`src/rtl/fetch_pkg.sv`:
```
// Shared fetch/decode definitions: sequencer state encoding, instruction constants
// and the PC alignment helper.
package fetch_pkg;

    typedef enum logic [1:0] {
        FETCH = 2'd0,
        WAIT  = 2'd1,
        HOLD  = 2'd2,
        DRAIN = 2'd3
    } fetch_seq_state_e;

    localparam int unsigned INSTR_BYTES = 4;
    localparam logic [31:0] NOP_INSTR   = 32'h0000_0013;
    localparam logic [31:0] PC_STEP     = 32'd4;

    // Word-align an address by clearing the byte-offset bits.
    function automatic logic [31:0] align_pc(input logic [31:0] addr);
        return addr & 32'hFFFF_FFFC;
    endfunction

endpackage

```
`src/rtl/fetch_sequencer_if.sv`:
```
// Instruction-memory, redirect and decode handshake signals of the fetch sequencer.
interface fetch_sequencer_if;
    logic        mem_re;
    logic [31:0] mem_addr;
    logic        mem_rvalid;
    logic [31:0] mem_rdata;
    logic        redirect_valid;
    logic [31:0] redirect_pc;
    logic        instr_valid;
    logic        instr_ready;
    logic [31:0] instr_out;
    logic [31:0] instr_pc;

    modport master (
        output mem_re, mem_addr, instr_valid, instr_out, instr_pc,
        input  mem_rvalid, mem_rdata, redirect_valid, redirect_pc, instr_ready
    );

    modport slave (
        input  mem_re, mem_addr, instr_valid, instr_out, instr_pc,
        output mem_rvalid, mem_rdata, redirect_valid, redirect_pc, instr_ready
    );

    modport monitor (
        input mem_re, mem_rvalid
    );
endinterface

```
`src/rtl/fetch_perf_cnt.sv`:
```
// Saturating event counter used for the decode back-pressure statistic.
module fetch_perf_cnt #(
    parameter int CNT_W = 32
) (
    input  logic             clk_i,
    input  logic             rst_i,
    input  logic             inc_i,
    output logic [CNT_W-1:0] count_o
);
    logic [CNT_W-1:0] count_q;
    logic [CNT_W-1:0] count_d;

    // Next count: step on each event, sticking at all-ones.
    always_comb begin
        count_d = count_q;
        if (inc_i && (count_q != {CNT_W{1'b1}})) begin
            count_d = count_q + {{(CNT_W-1){1'b0}}, 1'b1};
        end else begin
            count_d = count_q;
        end
    end

    // Count register.
    always_ff @(posedge clk_i or posedge rst_i) begin
        if (rst_i) begin
            count_q <= {CNT_W{1'b0}};
        end else begin
            count_q <= count_d;
        end
    end

    assign count_o = count_q;
endmodule

```
`src/rtl/fetch_sequencer.sv`:
```
// IF-stage sequencer: one outstanding instruction read, registered hand-off to decode,
// redirects with stale-response draining. FETCH_PERF_EN adds the stall_cycles counter.
module fetch_sequencer
    import fetch_pkg::*;
#(
    parameter logic [31:0] RESET_PC = 32'h0000_0000,
    parameter int          CNT_W    = 32
) (
    input  logic              clock,
    input  logic              reset,
    fetch_sequencer_if.master bus
`ifdef FETCH_PERF_EN
    ,
    output logic [CNT_W-1:0]  stall_cycles
`endif
);
    fetch_seq_state_e state_q, state_d;
    logic [31:0]      pc_q, pc_d;
    logic             instr_valid_q, instr_valid_d;
    logic [31:0]      instr_out_q, instr_out_d;
    logic [31:0]      instr_pc_q, instr_pc_d;
    logic             mem_re_s;

    if (CNT_W < 1) begin : g_cnt_w_check
        $error("fetch_sequencer: CNT_W must be at least 1");
    end

    // Next-state, PC and decode-register update; redirect overrides every state.
    always_comb begin
        state_d       = state_q;
        pc_d          = pc_q;
        instr_valid_d = instr_valid_q;
        instr_out_d   = instr_out_q;
        instr_pc_d    = instr_pc_q;
        mem_re_s      = 1'b0;
        case (state_q)
            FETCH: begin
                mem_re_s = ~reset;
                if (bus.redirect_valid) begin
                    pc_d          = align_pc(bus.redirect_pc);
                    instr_valid_d = 1'b0;
                    state_d       = DRAIN;
                end else begin
                    state_d = WAIT;
                end
            end
            WAIT: begin
                if (bus.redirect_valid) begin
                    pc_d          = align_pc(bus.redirect_pc);
                    instr_valid_d = 1'b0;
                    state_d       = bus.mem_rvalid ? FETCH : DRAIN;
                end else if (bus.mem_rvalid) begin
                    instr_out_d   = bus.mem_rdata;
                    instr_pc_d    = pc_q;
                    instr_valid_d = 1'b1;
                    pc_d          = pc_q + PC_STEP;
                    state_d       = HOLD;
                end else begin
                    state_d = WAIT;
                end
            end
            HOLD: begin
                if (bus.redirect_valid) begin
                    pc_d          = align_pc(bus.redirect_pc);
                    instr_valid_d = 1'b0;
                    state_d       = FETCH;
                end else if (bus.instr_ready) begin
                    instr_valid_d = 1'b0;
                    state_d       = FETCH;
                end else begin
                    state_d = HOLD;
                end
            end
            DRAIN: begin
                // The owed response belongs to an abandoned path and is never delivered.
                if (bus.redirect_valid) begin
                    pc_d          = align_pc(bus.redirect_pc);
                    instr_valid_d = 1'b0;
                end else begin
                    pc_d = pc_q;
                end
                state_d = bus.mem_rvalid ? FETCH : DRAIN;
            end
            default: begin
                state_d       = FETCH;
                instr_valid_d = 1'b0;
            end
        endcase
    end

    // State, PC and decode output registers.
    always_ff @(posedge clock or posedge reset) begin
        if (reset) begin
            state_q       <= FETCH;
            pc_q          <= RESET_PC;
            instr_valid_q <= 1'b0;
            instr_out_q   <= NOP_INSTR;
            instr_pc_q    <= RESET_PC;
        end else begin
            state_q       <= state_d;
            pc_q          <= pc_d;
            instr_valid_q <= instr_valid_d;
            instr_out_q   <= instr_out_d;
            instr_pc_q    <= instr_pc_d;
        end
    end

    assign bus.mem_re      = mem_re_s;
    assign bus.mem_addr    = align_pc(pc_q);
    assign bus.instr_valid = instr_valid_q;
    assign bus.instr_out   = instr_out_q;
    assign bus.instr_pc    = instr_pc_q;

`ifdef FETCH_PERF_EN
    fetch_perf_cnt #(
        .CNT_W (CNT_W)
    ) u_perf_cnt (
        .clk_i   (clock),
        .rst_i   (reset),
        .inc_i   (instr_valid_q & ~bus.instr_ready),
        .count_o (stall_cycles)
    );
`endif
endmodule
```
`src/flat_wrapper.sv`:
```
// flat-port wrapper written by rule: the top's interface ports become plain ports
module fetch_sequencer_flat import fetch_pkg::*;
#(
    parameter logic [31:0] RESET_PC = 32'h0000_0000,
    parameter int          CNT_W    = 32
)
  (clock, reset, bus_mem_re, bus_mem_addr, bus_instr_valid, bus_instr_out, bus_instr_pc, bus_mem_rvalid, bus_mem_rdata, bus_redirect_valid, bus_redirect_pc, bus_instr_ready);
  fetch_sequencer_if bus_i ();
  input  logic clock;
  input  logic reset;
  output wire logic [$bits(bus_i.mem_re)-1:0] bus_mem_re;
  output wire logic [$bits(bus_i.mem_addr)-1:0] bus_mem_addr;
  output wire logic [$bits(bus_i.instr_valid)-1:0] bus_instr_valid;
  output wire logic [$bits(bus_i.instr_out)-1:0] bus_instr_out;
  output wire logic [$bits(bus_i.instr_pc)-1:0] bus_instr_pc;
  input wire logic [$bits(bus_i.mem_rvalid)-1:0] bus_mem_rvalid;
  input wire logic [$bits(bus_i.mem_rdata)-1:0] bus_mem_rdata;
  input wire logic [$bits(bus_i.redirect_valid)-1:0] bus_redirect_valid;
  input wire logic [$bits(bus_i.redirect_pc)-1:0] bus_redirect_pc;
  input wire logic [$bits(bus_i.instr_ready)-1:0] bus_instr_ready;
  assign bus_mem_re = bus_i.mem_re;
  assign bus_mem_addr = bus_i.mem_addr;
  assign bus_instr_valid = bus_i.instr_valid;
  assign bus_instr_out = bus_i.instr_out;
  assign bus_instr_pc = bus_i.instr_pc;
  assign bus_i.mem_rvalid = bus_mem_rvalid;
  assign bus_i.mem_rdata = bus_mem_rdata;
  assign bus_i.redirect_valid = bus_redirect_valid;
  assign bus_i.redirect_pc = bus_redirect_pc;
  assign bus_i.instr_ready = bus_instr_ready;
  fetch_sequencer #(.RESET_PC(RESET_PC), .CNT_W(CNT_W)) u_core (.clock(clock), .reset(reset), .bus(bus_i));
endmodule
```
`config.mk`:
```
export PLATFORM = asap7
export DESIGN_NAME = fetch_sequencer_flat
export DESIGN_NICKNAME = d
export VERILOG_FILES = /design/src/rtl/fetch_pkg.sv /design/src/rtl/fetch_sequencer_if.sv /design/src/rtl/fetch_perf_cnt.sv /design/src/rtl/fetch_sequencer.sv /design/src/flat_wrapper.sv
export SDC_FILE = /design/constraint.sdc
export NUM_CORES = 1
export LEC_CHECK = 0
export BUFFER_PORTS_ARGS = -buffer_cell BUFx2_ASAP7_75t_R
export CORE_MARGIN = 3
export CORE_UTILIZATION = 32
export CORNER = BC
export DETAILED_ROUTE_END_ITERATION = 16
export HOLD_SLACK_MARGIN = 8.0
export MAX_ROUTING_LAYER = M5
export PLACE_DENSITY = 0.64
export SYNTH_ARGS = -nofsm -noshare
export SYNTH_HDL_FRONTEND = slang
export SYNTH_SLANG_ARGS = --single-unit
```
`constraint.sdc`:
```
# times in ps, capacitances in fF
create_clock -name clock -period 490 [get_ports clock]
set_clock_uncertainty 10 [all_clocks]
set_input_delay 98 -clock clock [delete_from_list [all_inputs] [get_ports clock]]
set_output_delay 98 -clock clock [all_outputs]
set_load 0.5 [all_outputs]
```
== Yosys cells after proc, flatten, opt, wreduce, memory -nomap -nowiden ==
Cells that the tools add are included.

* $add $sub $neg: 1
* $mul: 0
* Divide/modulo/power cells: 0
* Magnitude comparators: 0
* Equal/unequal tests: 7
* Shifts and indexed selects: 0
* Multiplexer cells: 18
* Bitwise operators: 2
* Reductions and logical operators: 6

{| class="wikitable"
|+ Operators with widths
! cell !! count
|-
| 2-to-1 mux 32 bit || 3
|-
| case mux 32 bit (2 select lines) || 1
|-
| adder 32 x 3 -> 32 bit (second input constant) || 1
|-
| 2-to-1 mux 2 bit || 6
|-
| case mux 2 bit (4 select lines) || 1
|-
| 2-to-1 mux 1 bit || 6
|-
| inequality test 3 bit (second input constant) || 2
|-
| AND reduction 3 bit || 2
|-
| == test 2 bit (second input constant) || 2
|-
| inequality test 2 x 1 -> 1 bit (second input constant) || 2
|-
| case mux 1 bit (3 select lines) || 1
|-
| OR reduction 3 bit || 1
|-
| == test 2 x 1 -> 1 bit (second input constant) || 1
|-
| logical NOT 2 bit || 1
|-
| NOT 1 bit || 2
|-
| AND reduction 2 bit || 1
|-
| OR reduction 2 bit || 1
|}

* Register bits: 99
* Bits in latches: 0
* Memory bits (writable): 0
* ROM bits: 0
* Output and inout port bits: 98
* Word-level logic and storage cells: 39
* Memories: 0

== Longest topological paths before layout ==
Gate-level depths: netlist (run 1).

* Depth in word-level cells: 4
* Mapped depth: 7
* Depth with buffers taken out: 5

== Worst setup path after synthesis (run 1) ==
No wires, ideal clock.

* Path kind: input -> output
* From: input port reset
* To: output port bus_mem_re
* Arrival: 338.0 ps
* Data required time: 382.0 ps
* Slack: 44.0 ps
* Stages: 2
* Buffers on the path: 0
* Path through: INVx1 -> AND3x1

* Longest elaborated chain between the ends: 2

{| class="wikitable"
|+ RTL lines
! element !! line !! text
|-
| from (decl) || flat_wrapper.sv:10 || <nowiki>input logic reset;</nowiki>
|-
| NOT 1 bit || fetch_sequencer.sv:38 || <nowiki>mem_re_s = ~reset;</nowiki>
|-
| 2-to-1 mux 1 bit || fetch_sequencer.sv:36 || <nowiki>case (state_q)</nowiki>
|-
| to (decl) || flat_wrapper.sv:11 || <nowiki>output wire logic [$bits(bus_i.mem_re)-1:0] bus_mem_re;</nowiki>
|}

No other way between the ends.

== Final worst setup path (run 1) ==
* From: input port bus_redirect_valid
* To: register u_core.instr_out_q[5] (netlist: u_core.bus.instr_out[5])

* Longest elaborated chain between the ends: 2

{| class="wikitable"
|+ RTL lines
! element !! line !! text
|-
| from (decl) || flat_wrapper.sv:18 || <nowiki>input wire logic [$bits(bus_i.redirect_valid)-1:0] bus_redirect_valid;</nowiki>
|-
| NOT 1 bit (no source line) || - ||
|-
| AND reduction 3 bit (no source line) || - ||
|-
| to (signal assigned) || fetch_sequencer.sv:103 || <nowiki>instr_out_q <= instr_out_d;</nowiki>
|-
| to (decl) || fetch_sequencer.sv:20 || <nowiki>logic [31:0] instr_out_q, instr_out_d;</nowiki>
|}

No other way between the ends.
A chain may end at the register's enable or synchronous reset.

==> results of run 1 <==
worst max path at each step:
stage	slack [ps]	to	cells after the start
CTS	191	u_core.bus.instr_out[5]	6
finish	188	u_core.bus.instr_out[5]	6
global placement	140	u_core.bus.instr_out[1]	6
detailed placement	138	u_core.bus.instr_out[5]	6
global route	179	u_core.bus.instr_pc[21]	6
floorplan	44	bus_mem_re	2
report_power, final:
part	switching, W	internal, W	total, W	leakage (nW)
combinational	0.000304	0.000337	0.000640	29.1
sequential	0.0000785	0.000491	0.000570	11.6
clock	0.0000994	0.0000854	0.000185	1.44
total	0.000481	0.000914	0.00139	42.1
through the flow:
| stage | instances | total power [W] |
|---|---|---|
| 2_1_floorplan | 625 | 0.00101 |
| 3_3_place_gp | 859 | 0.00123 |
| 3_5_place_dp | 859 | 0.00123 |
| 4_1_cts | 874 | 0.00141 |
| 5_1_grt | 874 | 0.00146 |
| 6_report | 874 | 0.00139 |
per-layer routing:
metal	up-vias	share of wire
M1	2129	-
M2	3209	0.40
M3	347	0.42
M4	110	0.10
M5	0	0.077
M6	0	0
M7	-	0
final cells by class:
class,count,area [um^2],share of cell area
Inverter,101,4.43,0.0483
Clock buffer,13,1.63,0.0178
Multi-Input combinational cell,288,29.5,0.322
Sequential cell,95,36.0,0.393
Timing Repair Buffer,166,12.4,0.135
Tap cell,110,3.21,0.0350
Tie cell,99,4.33,0.0472
Clock inverter,2,0.146,0.00159
cell usage in the layout, fill, tap and decap left out, types with 8 or more instances in the layout:
cell / Yosys / layout
AO21x1: 24 / 24
DFFASRHQNx1: 95 / 95
AOI22x1: 9 / 9
OAI21x1: 10 / 10
TIEHIx1: 1 / 95
INVx1: 101 / 100
BUFx4: 0 / 9
BUFx2: 41 / 161
OR3x1: 85 / 84
OR4x1: 8 / 8
AOI21x1: 8 / 8
OA21x2: 75 / 75
logic make-up after synthesis:
logic type                count (synthesis)
DFF                                      95
AOI/OAI and AO/OA                       154
other                                     2
buffers and inverters                   143
and+or+nand+nor                         132
xor gates and xnor gates                  2
flip-flops by register name, summed over array words and instances, names as in the netlist:
register and count:
u_core.bus.instr_out 32, u_core.bus.instr_valid 1, u_core.state_q 2, u_core.pc_q 30, u_core.bus.instr_pc 30
worst max-delay path, stage by stage:
cell    delay, ps
BUFx2          24
INVx1          38
OA31x2         40
NOR2x2         48
BUFx6f         36
OA21x2         21
==> flow_summary.ini, run 1 <==
[clock_network]
cts_tree = done
cts_post_setup_buffers_inserted = 0
numCtsBuffers = 9
cts.root.buffer_cell = BUFx4
htree_levels = 3
cts.sinks = 95
cts_resized = 0
path_clk_slew_ps = 21
insertion_delay_ps = 50
hold_buffers = 0
clockBufferDepth = 2

[worst_setup_path]
start_kind = primary input
worstPathArrival_ps = 327
crit_type = primary input to flip-flop
r2r_setup_slack_ps = 233
worst_r2r_endpoint = u_core.pc_q[25]
rr_startpoint = u_core.state_q[1]
cp-end-kind = flip-flop
startpoint = bus_redirect_valid
critPathMaxFanout = 41
worst-r2r-cell-count = 5
cp_data_required_time_ps = 515

[power]
p_leak_nw = 42.1
powerDensity_nw_per_um2 = 15200
vdd_drop_max_mv = 4.05

[grt]
grt_pass1_vias = 5088
busiest_layer = M2
grt_util_m2 = 0.129
grt_pass1_wl_mm = 3.23
grt_max_degree = 93
overflow = 0
use_m4 = 0.0249
m3_usage = 0.101
track_usage = 0.0752

[timing]
slew_violations = 0
setup-violations-final = 0
setup-tns-final_ps = 0
hold_viol = 0
hold_slack_ps = 31.6
worstMarginPinSlew_ps = 218
period_share = 0.616
clock.fmax_mhz = 3320
rsz0062_at_grt = false
fin_ws_ps = 188
relSlewSlack = 0.320
period_needed_ps = 302

[synthesis]
ys_ff_latch = 95
synth_common_cells = INVx1, DFFASRHQNx1, OR3x1, OA21x2, BUFx2
synth_top_area_share = 0.493
synth_cells = 528
synth_xor_area_frac = 0.00439
synthAdderAreaFrac = 0
seq_area_frac_synth = 0.493
postSynth.asyncResetShare = 1.00
synth.most_common_cell = INVx1
ys.flop_type = DFFASRHQNx1
yosys.area.top_type = DFFASRHQNx1
netlist_area_um2 = 73.1
synthTopCellsByArea = DFFASRHQNx1, OA21x2, OR3x1, INVx1, BUFx2
synth_comb_area_leader = compound AO/OA/AOI/OAI gates
synth.distinct_cells = 35
synth-compound-area-share = 0.234
synth_simple_gate_area_frac = 0.165
ys_warn_count = 1
syn_avg_cell_area_um2 = 0.138

[route]
routed_wl_mm = 2.21
m3WireLength_um = 935
drt.antenna.violating_nets = 0
firstDrtPassIters = 4
drtIter0Drc = 227
m2_length_um = 878
post_drt_via_cell_ratio = 6.63
routed-via-count = 5795
route.m4.wl_um = 222
post-route-drc-count = 0
wl_per_cell_um = 2.52

[worst_hold_path]
min-delay-start = u_core.pc_q[8]
hold-path-cell-count = 1
hp-class = flip-flop to flip-flop
min_to = u_core.pc_q[8]

[cells_and_area]
fin_util = 0.410
fin_nets = 829
syn2layout_area_growth_pct = 25.4
drive_gt1_frac = 0.380
nFillCells = 1223
antennaDiodeCount = 0
stdcell_area_um2 = 91.7

[floorplanning]
core_area_um2 = 224
die_h_um = 21.1
start_util = 0.327
std_cell_rows = 55
io_pins = 167
dieArea_um2 = 446
die-width_um = 21.1

[place]
place_area_um2 = 89.9
dpl.hpwl_mm = 1.62
place.gp.congestion = 0.575
io_buffers = 160
post-place-ws_ps = 138

[status]
run_status = completed

[flow_run]
cap_viol_max_count = 0
Power figures use the tool's default switching activity.
==> run 2, diff against run 1 <==
ABC_AREA = 1   (was not set)
PLACE_DENSITY = 0.63   (was 0.64)
clock period = 310 ps   (was 490 ps; I/O delays follow)
==> flow_summary.ini, run 2 <==
[status]
run_status = completed

[floorplanning]
core_area_um2 = 235
std_cell_rows = 56
die_h_um = 21.6
die-width_um = 21.6
start_util = 0.332
dieArea_um2 = 467
io_pins = 167

[synthesis]
netlist_area_um2 = 78.1
seq_area_frac_synth = 0.461
yosys.area.top_type = DFFASRHQNx1
synth_common_cells = NOR2x1, INVx1, DFFASRHQNx1, AO21x1, NAND2x1
ys_ff_latch = 95
synthTopCellsByArea = DFFASRHQNx1, NOR2x1, AO21x1, NAND2x1, OAI21x1
synth_cells = 600
postSynth.asyncResetShare = 1.00
synth_top_area_share = 0.461
synth.most_common_cell = NOR2x1
ys_warn_count = 1
synth.distinct_cells = 26
ys.flop_type = DFFASRHQNx1
syn_avg_cell_area_um2 = 0.130

[route]
drtIter0Drc = 94
route.m4.wl_um = 242
drt.antenna.violating_nets = 0
m3WireLength_um = 788
wl_per_cell_um = 2.14
routed_wl_mm = 2.08
post_drt_via_cell_ratio = 5.81
routed-via-count = 5644
m2_length_um = 885
dr.max_layer_used = M5
firstDrtPassIters = 4
post-route-drc-count = 0

[cells_and_area]
antennaDiodeCount = 0
final_cell_mix = BUFx2, NOR2x1, INVx1, DFFASRHQNx1, TIEHIx1
stdcell_area_um2 = 97.9
layout_commonest_cell = BUFx2
largest_register_ffs = 32
syn2layout_area_growth_pct = 25.4
fin_nets = 924
drive_gt1_frac = 0.262

[worst_setup_path]
slowest_delay_ps = 53
critPathBufInv = 2
cp_top_family = compound AO/OA/AOI/OAI gates
cp_data_required_time_ps = 338
cp-end-kind = flip-flop
worst-r2r-cell-count = 7
crit_top_cell = OA21x2
cp_cell_sequence = INVx2 -> NAND2x1 -> OA21x2 -> INVx3 -> OAI21x1 -> AO21x1 -> OA21x2
crit_type = flip-flop to flip-flop
cp_slowest_cell = DFFASRHQNx1
worstPathArrival_ps = 252
critPathMaxFanout = 18
cp.depth = 7
start_kind = flip-flop

[timing]
setup-violations-final = 0
period_share = 0.723
worstMarginPinSlew_ps = 130
slew_violations = 0
fin_ws_ps = 85.9
relSlewSlack = 0.592
period_needed_ps = 224
hold_viol = 0
clock.fmax_mhz = 4460
setup-tns-final_ps = 0
rsz0062_at_grt = false

[place]
place.gp.congestion = 0.596
io_buffers = 160
post-place-ws_ps = 76.9
place_area_um2 = 95.9
dpl.hpwl_mm = 1.66

[clock_network]
cts_post_setup_buffers_inserted = 0
insertion_delay_ps = 50
numCtsBuffers = 9
clockBufferDepth = 2
path_clk_slew_ps = 22
cts.root.buffer_cell = BUFx4
cts_tree = done
htree_levels = 3
cts.sinks = 95

[grt]
track_usage = 0.0688
grt_pass1_vias = 5142
grt_pass1_wl_mm = 3.05
grt_max_degree = 96
overflow = 0

[worst_hold_path]
hp-class = primary input to flip-flop
hold-path-cell-count = 2

[power]
p_leak_nw = 42.4
powerDensity_nw_per_um2 = 24700
vdd_drop_max_mv = 5.54

[flow_run]
cap_viol_max_count = 0
==> run 2: changes by cell type after synthesis, moves of 8 or more <==
cell     delta
OAI21x1    +29
OR4x1       -8
BUFx2      -26
NAND2x1    +57
AO21x1     +69
OR3x1      -85
AOI21x1     +8
BUFx3       +9
NOR2x1    +117
OA21x2     -65
==> run 2: final timing paths <==
check | start | slack, ps | to
min reg2reg | u_core.pc_q[4] | 35 | u_core.pc_q[4]
min | bus_mem_rdata[31] | 13 | u_core.bus.instr_out[31]
max in group asynchronous | reset | 202 | u_core.bus.instr_out[1]
max | u_core.state_q[0] | 86 | u_core.pc_q[7]
max reg2reg | u_core.state_q[0] | 86 | u_core.pc_q[7]
min in group asynchronous | reset | 32 | u_core.bus.instr_out[12]
==> run 2: layer usage <==
layer  track usage  vias to the layer above
M1               -                     2250
M2           0.127                     2983
M3          0.0833                      308
M4          0.0264                      103
M5          0.0258                        0
M6               -                        0
M7               -                        -
==> run 2: kinds of logic after synthesis <==
family                 synth area share
DFF                               0.461
other                           0.00112
AOI/OAI and AO/OA                 0.210
buffers and inverters            0.0917
and+or+nand+nor                   0.236
==> run 2: power breakdown <==
part | internal, W | switching (W) | leakage (nW)
combinational | 0.000573 | 0.000588 | 30.2
clock | 0.000101 | 0.000165 | 1.19
sequential | 0.000777 | 0.000213 | 11.0
==> run 2: final cells by class <==
class / instances / area (um^2)
clock inverters: 4 / 0.350
inverters: 107 / 4.77
well taps: 112 / 3.27
fillers: 1319 / 137
tie cells: 99 / 4.33
multi-input cells: 368 / 34.9
flip-flops and latches: 95 / 36.0
repair buffers: 175 / 13.0
clock buffers: 12 / 1.24
==> run 2: what timing repair did <==
action | CTS | global route
hold buffers | 0 | 6
gates resized for setup | 0 | 0
hold endpoints to repair | 0 | 6
==> run 2: metrics by stage <==
step	total power, W	hold WS [ps]	util	cells
floorplan	0.00180	32.0	-	697
global placement	0.00218	33.7	0.408	950
detailed placement	0.00219	35.4	0.408	950
CTS	0.00245	9.71	0.414	966
global route	0.00254	8.02	0.416	972
finish	0.00242	12.7	0.416	972
==> run 3, diff against run 2 <==
clock period = 220 ps   (was 310 ps; I/O delays follow)
==> flow_summary.ini, run 3 (synthesized netlist as in run 2, its figures left out) <==
[floorplanning]
start_util = 0.332
die-width_um = 21.6
std_cell_rows = 56
core_area_um2 = 235
dieArea_um2 = 467
die_h_um = 21.6
io_pins = 167

[worst_setup_path]
critPathMaxFanout = 8
start_kind = flip-flop
worstPathArrival_ps = 238
crit_type = flip-flop to flip-flop
cp_data_required_time_ps = 248
cp-end-kind = flip-flop

[place]
dpl.hpwl_mm = 1.67
io_buffers = 160
place_inst = 956
place.gp.congestion = 0.599
post-place-ws_ps = 14.6

[route]
m3WireLength_um = 884
post_drt_via_cell_ratio = 5.69
m2_length_um = 872
drtIter0Drc = 116
firstDrtPassIters = 4
wl_per_cell_um = 1.98
post-route-drc-count = 0
dr.max_layer_used = M5
routed_wl_mm = 2.12
routed-via-count = 6108
drt.antenna.violating_nets = 0
route.m4.wl_um = 244

[cells_and_area]
final_cell_mix = BUFx2, NOR2x1, INVx1, DFFASRHQNx1, TIEHIx1
largest_register_ffs = 32
final_cells = 1074
drive_gt1_frac = 0.340
layout_commonest_cell = BUFx2
antennaDiodeCount = 0
syn2layout_area_growth_pct = 36.2
fin_nets = 1026

[worst_hold_path]
hp-class = primary input to flip-flop

[timing]
hold_viol = 0
worstMarginPinSlew_ps = 130
period_share = 0.956
rsz0062_at_grt = false
slew_violations = 0
period_needed_ps = 210
clock.fmax_mhz = 4750
fin_ws_ps = 9.69
relSlewSlack = 0.594
setup-violations-final = 0
setup-tns-final_ps = 0

[grt]
grt_pass1_wl_mm = 3.17
grt_max_degree = 96
overflow = 0
track_usage = 0.0708
grt_pass1_vias = 5533

[clock_network]
numCtsBuffers = 9
clockBufferDepth = 2
cts_post_setup_buffers_inserted = 0
insertion_delay_ps = 50
htree_levels = 3
cts_tree = done
path_clk_slew_ps = 23
cts.root.buffer_cell = BUFx4
cts_resized = 0
cts.sinks = 95

[flow_run]
cap_viol_max_count = 0

[power]
p_leak_nw = 48.0
p_int_w = 0.00213
p_sw_frac = 0.394
p_clk_frac = 0.118
p_switching_w = 0.00139
power_frac_seq = 0.394
vdd_drop_max_mv = 7.96
total_power_w = 0.00351
combinationalPowerShare = 0.488
powerDensity_nw_per_um2 = 33000

[status]
run_status = completed
run 3: cell count changes in the layout (fill, tap and decap cells not counted):
cell / change
INVx2: -1
BUFx6f: +8
INVx4: -1
BUFx12: +2
BUFx2: +94
CKINVDCx5p33: +1
BUFx8: -1
INVx3: +2
BUFx3: -2
run 3: final cells by class:
class | count | area, um^2
Inverter | 107 | 4.78
Multi-Input combinational cell | 368 | 34.9
Clock buffer | 11 | 1.39
Fill cell | 1233 | 129
Clock inverter | 5 | 0.656
Sequential cell | 95 | 36.0
Tap cell | 112 | 3.27
Tie cell | 99 | 4.33
Timing Repair Buffer | 277 | 21.0
run 3: power by group through the flow:
stage	Clock (W)	Sequential, W	Combinational, W
finish	0.000414	0.00139	0.00171
global route	0.000445	0.00141	0.00184
CTS	0.000429	0.00139	0.00175
detailed placement	0	0.00141	0.00171
global placement	0	0.00141	0.00170
floorplan	0	0.00139	0.00115
run 3: layer usage:
layer  GRT usage  up-vias
M1             -     2454
M2         0.127     3221
M3        0.0971      339
M4        0.0244       94
M5        0.0182        0
M6             -        0
M7             -        -
run 3: timing repair:
action | in CTS | in global routing
hold buffers | 102 | 0
hold endpoints to repair | 56 | 0
setup endpoints to repair | 0 | 0
run 3: per-stage QoR:
stage               hold WS [ps]  instance area (um^2)   util
detailed placement          34.1                  96.9  0.412
floorplan                   32.0                  82.3      -
global placement            33.5                  96.9  0.412
global route                8.02                   106  0.452
finish                      10.5                   106  0.452
CTS                         8.64                   106  0.452
run 3: final timing paths:
path | startpoint | end | slack (ps) | cells past startpoint
setup / recovery | u_core.pc_q[2] | u_core.pc_q[19] | 10 | 8
hold / removal | bus_redirect_pc[5] | u_core.pc_q[5] | 11 | 4
setup reg to reg | u_core.pc_q[2] | u_core.pc_q[19] | 10 | 8
hold reg to reg | u_core.pc_q[4] | u_core.pc_q[4] | 35 | 1
max in group asynchronous | reset | u_core.bus.instr_out[1] | 127 | 3
min in group asynchronous | reset | u_core.bus.instr_pc[12] | 15 | 3
run 3: critical path, cell delays in order, from the launching register on:
cell and delay, ps:
DFFASRHQNx1 55, NOR2x2 18, NAND2x2 19, NOR2x2 24, NAND2x1 25, INVx1 11, NAND2x1 12, AOI21x1 11
OAI21x1 11
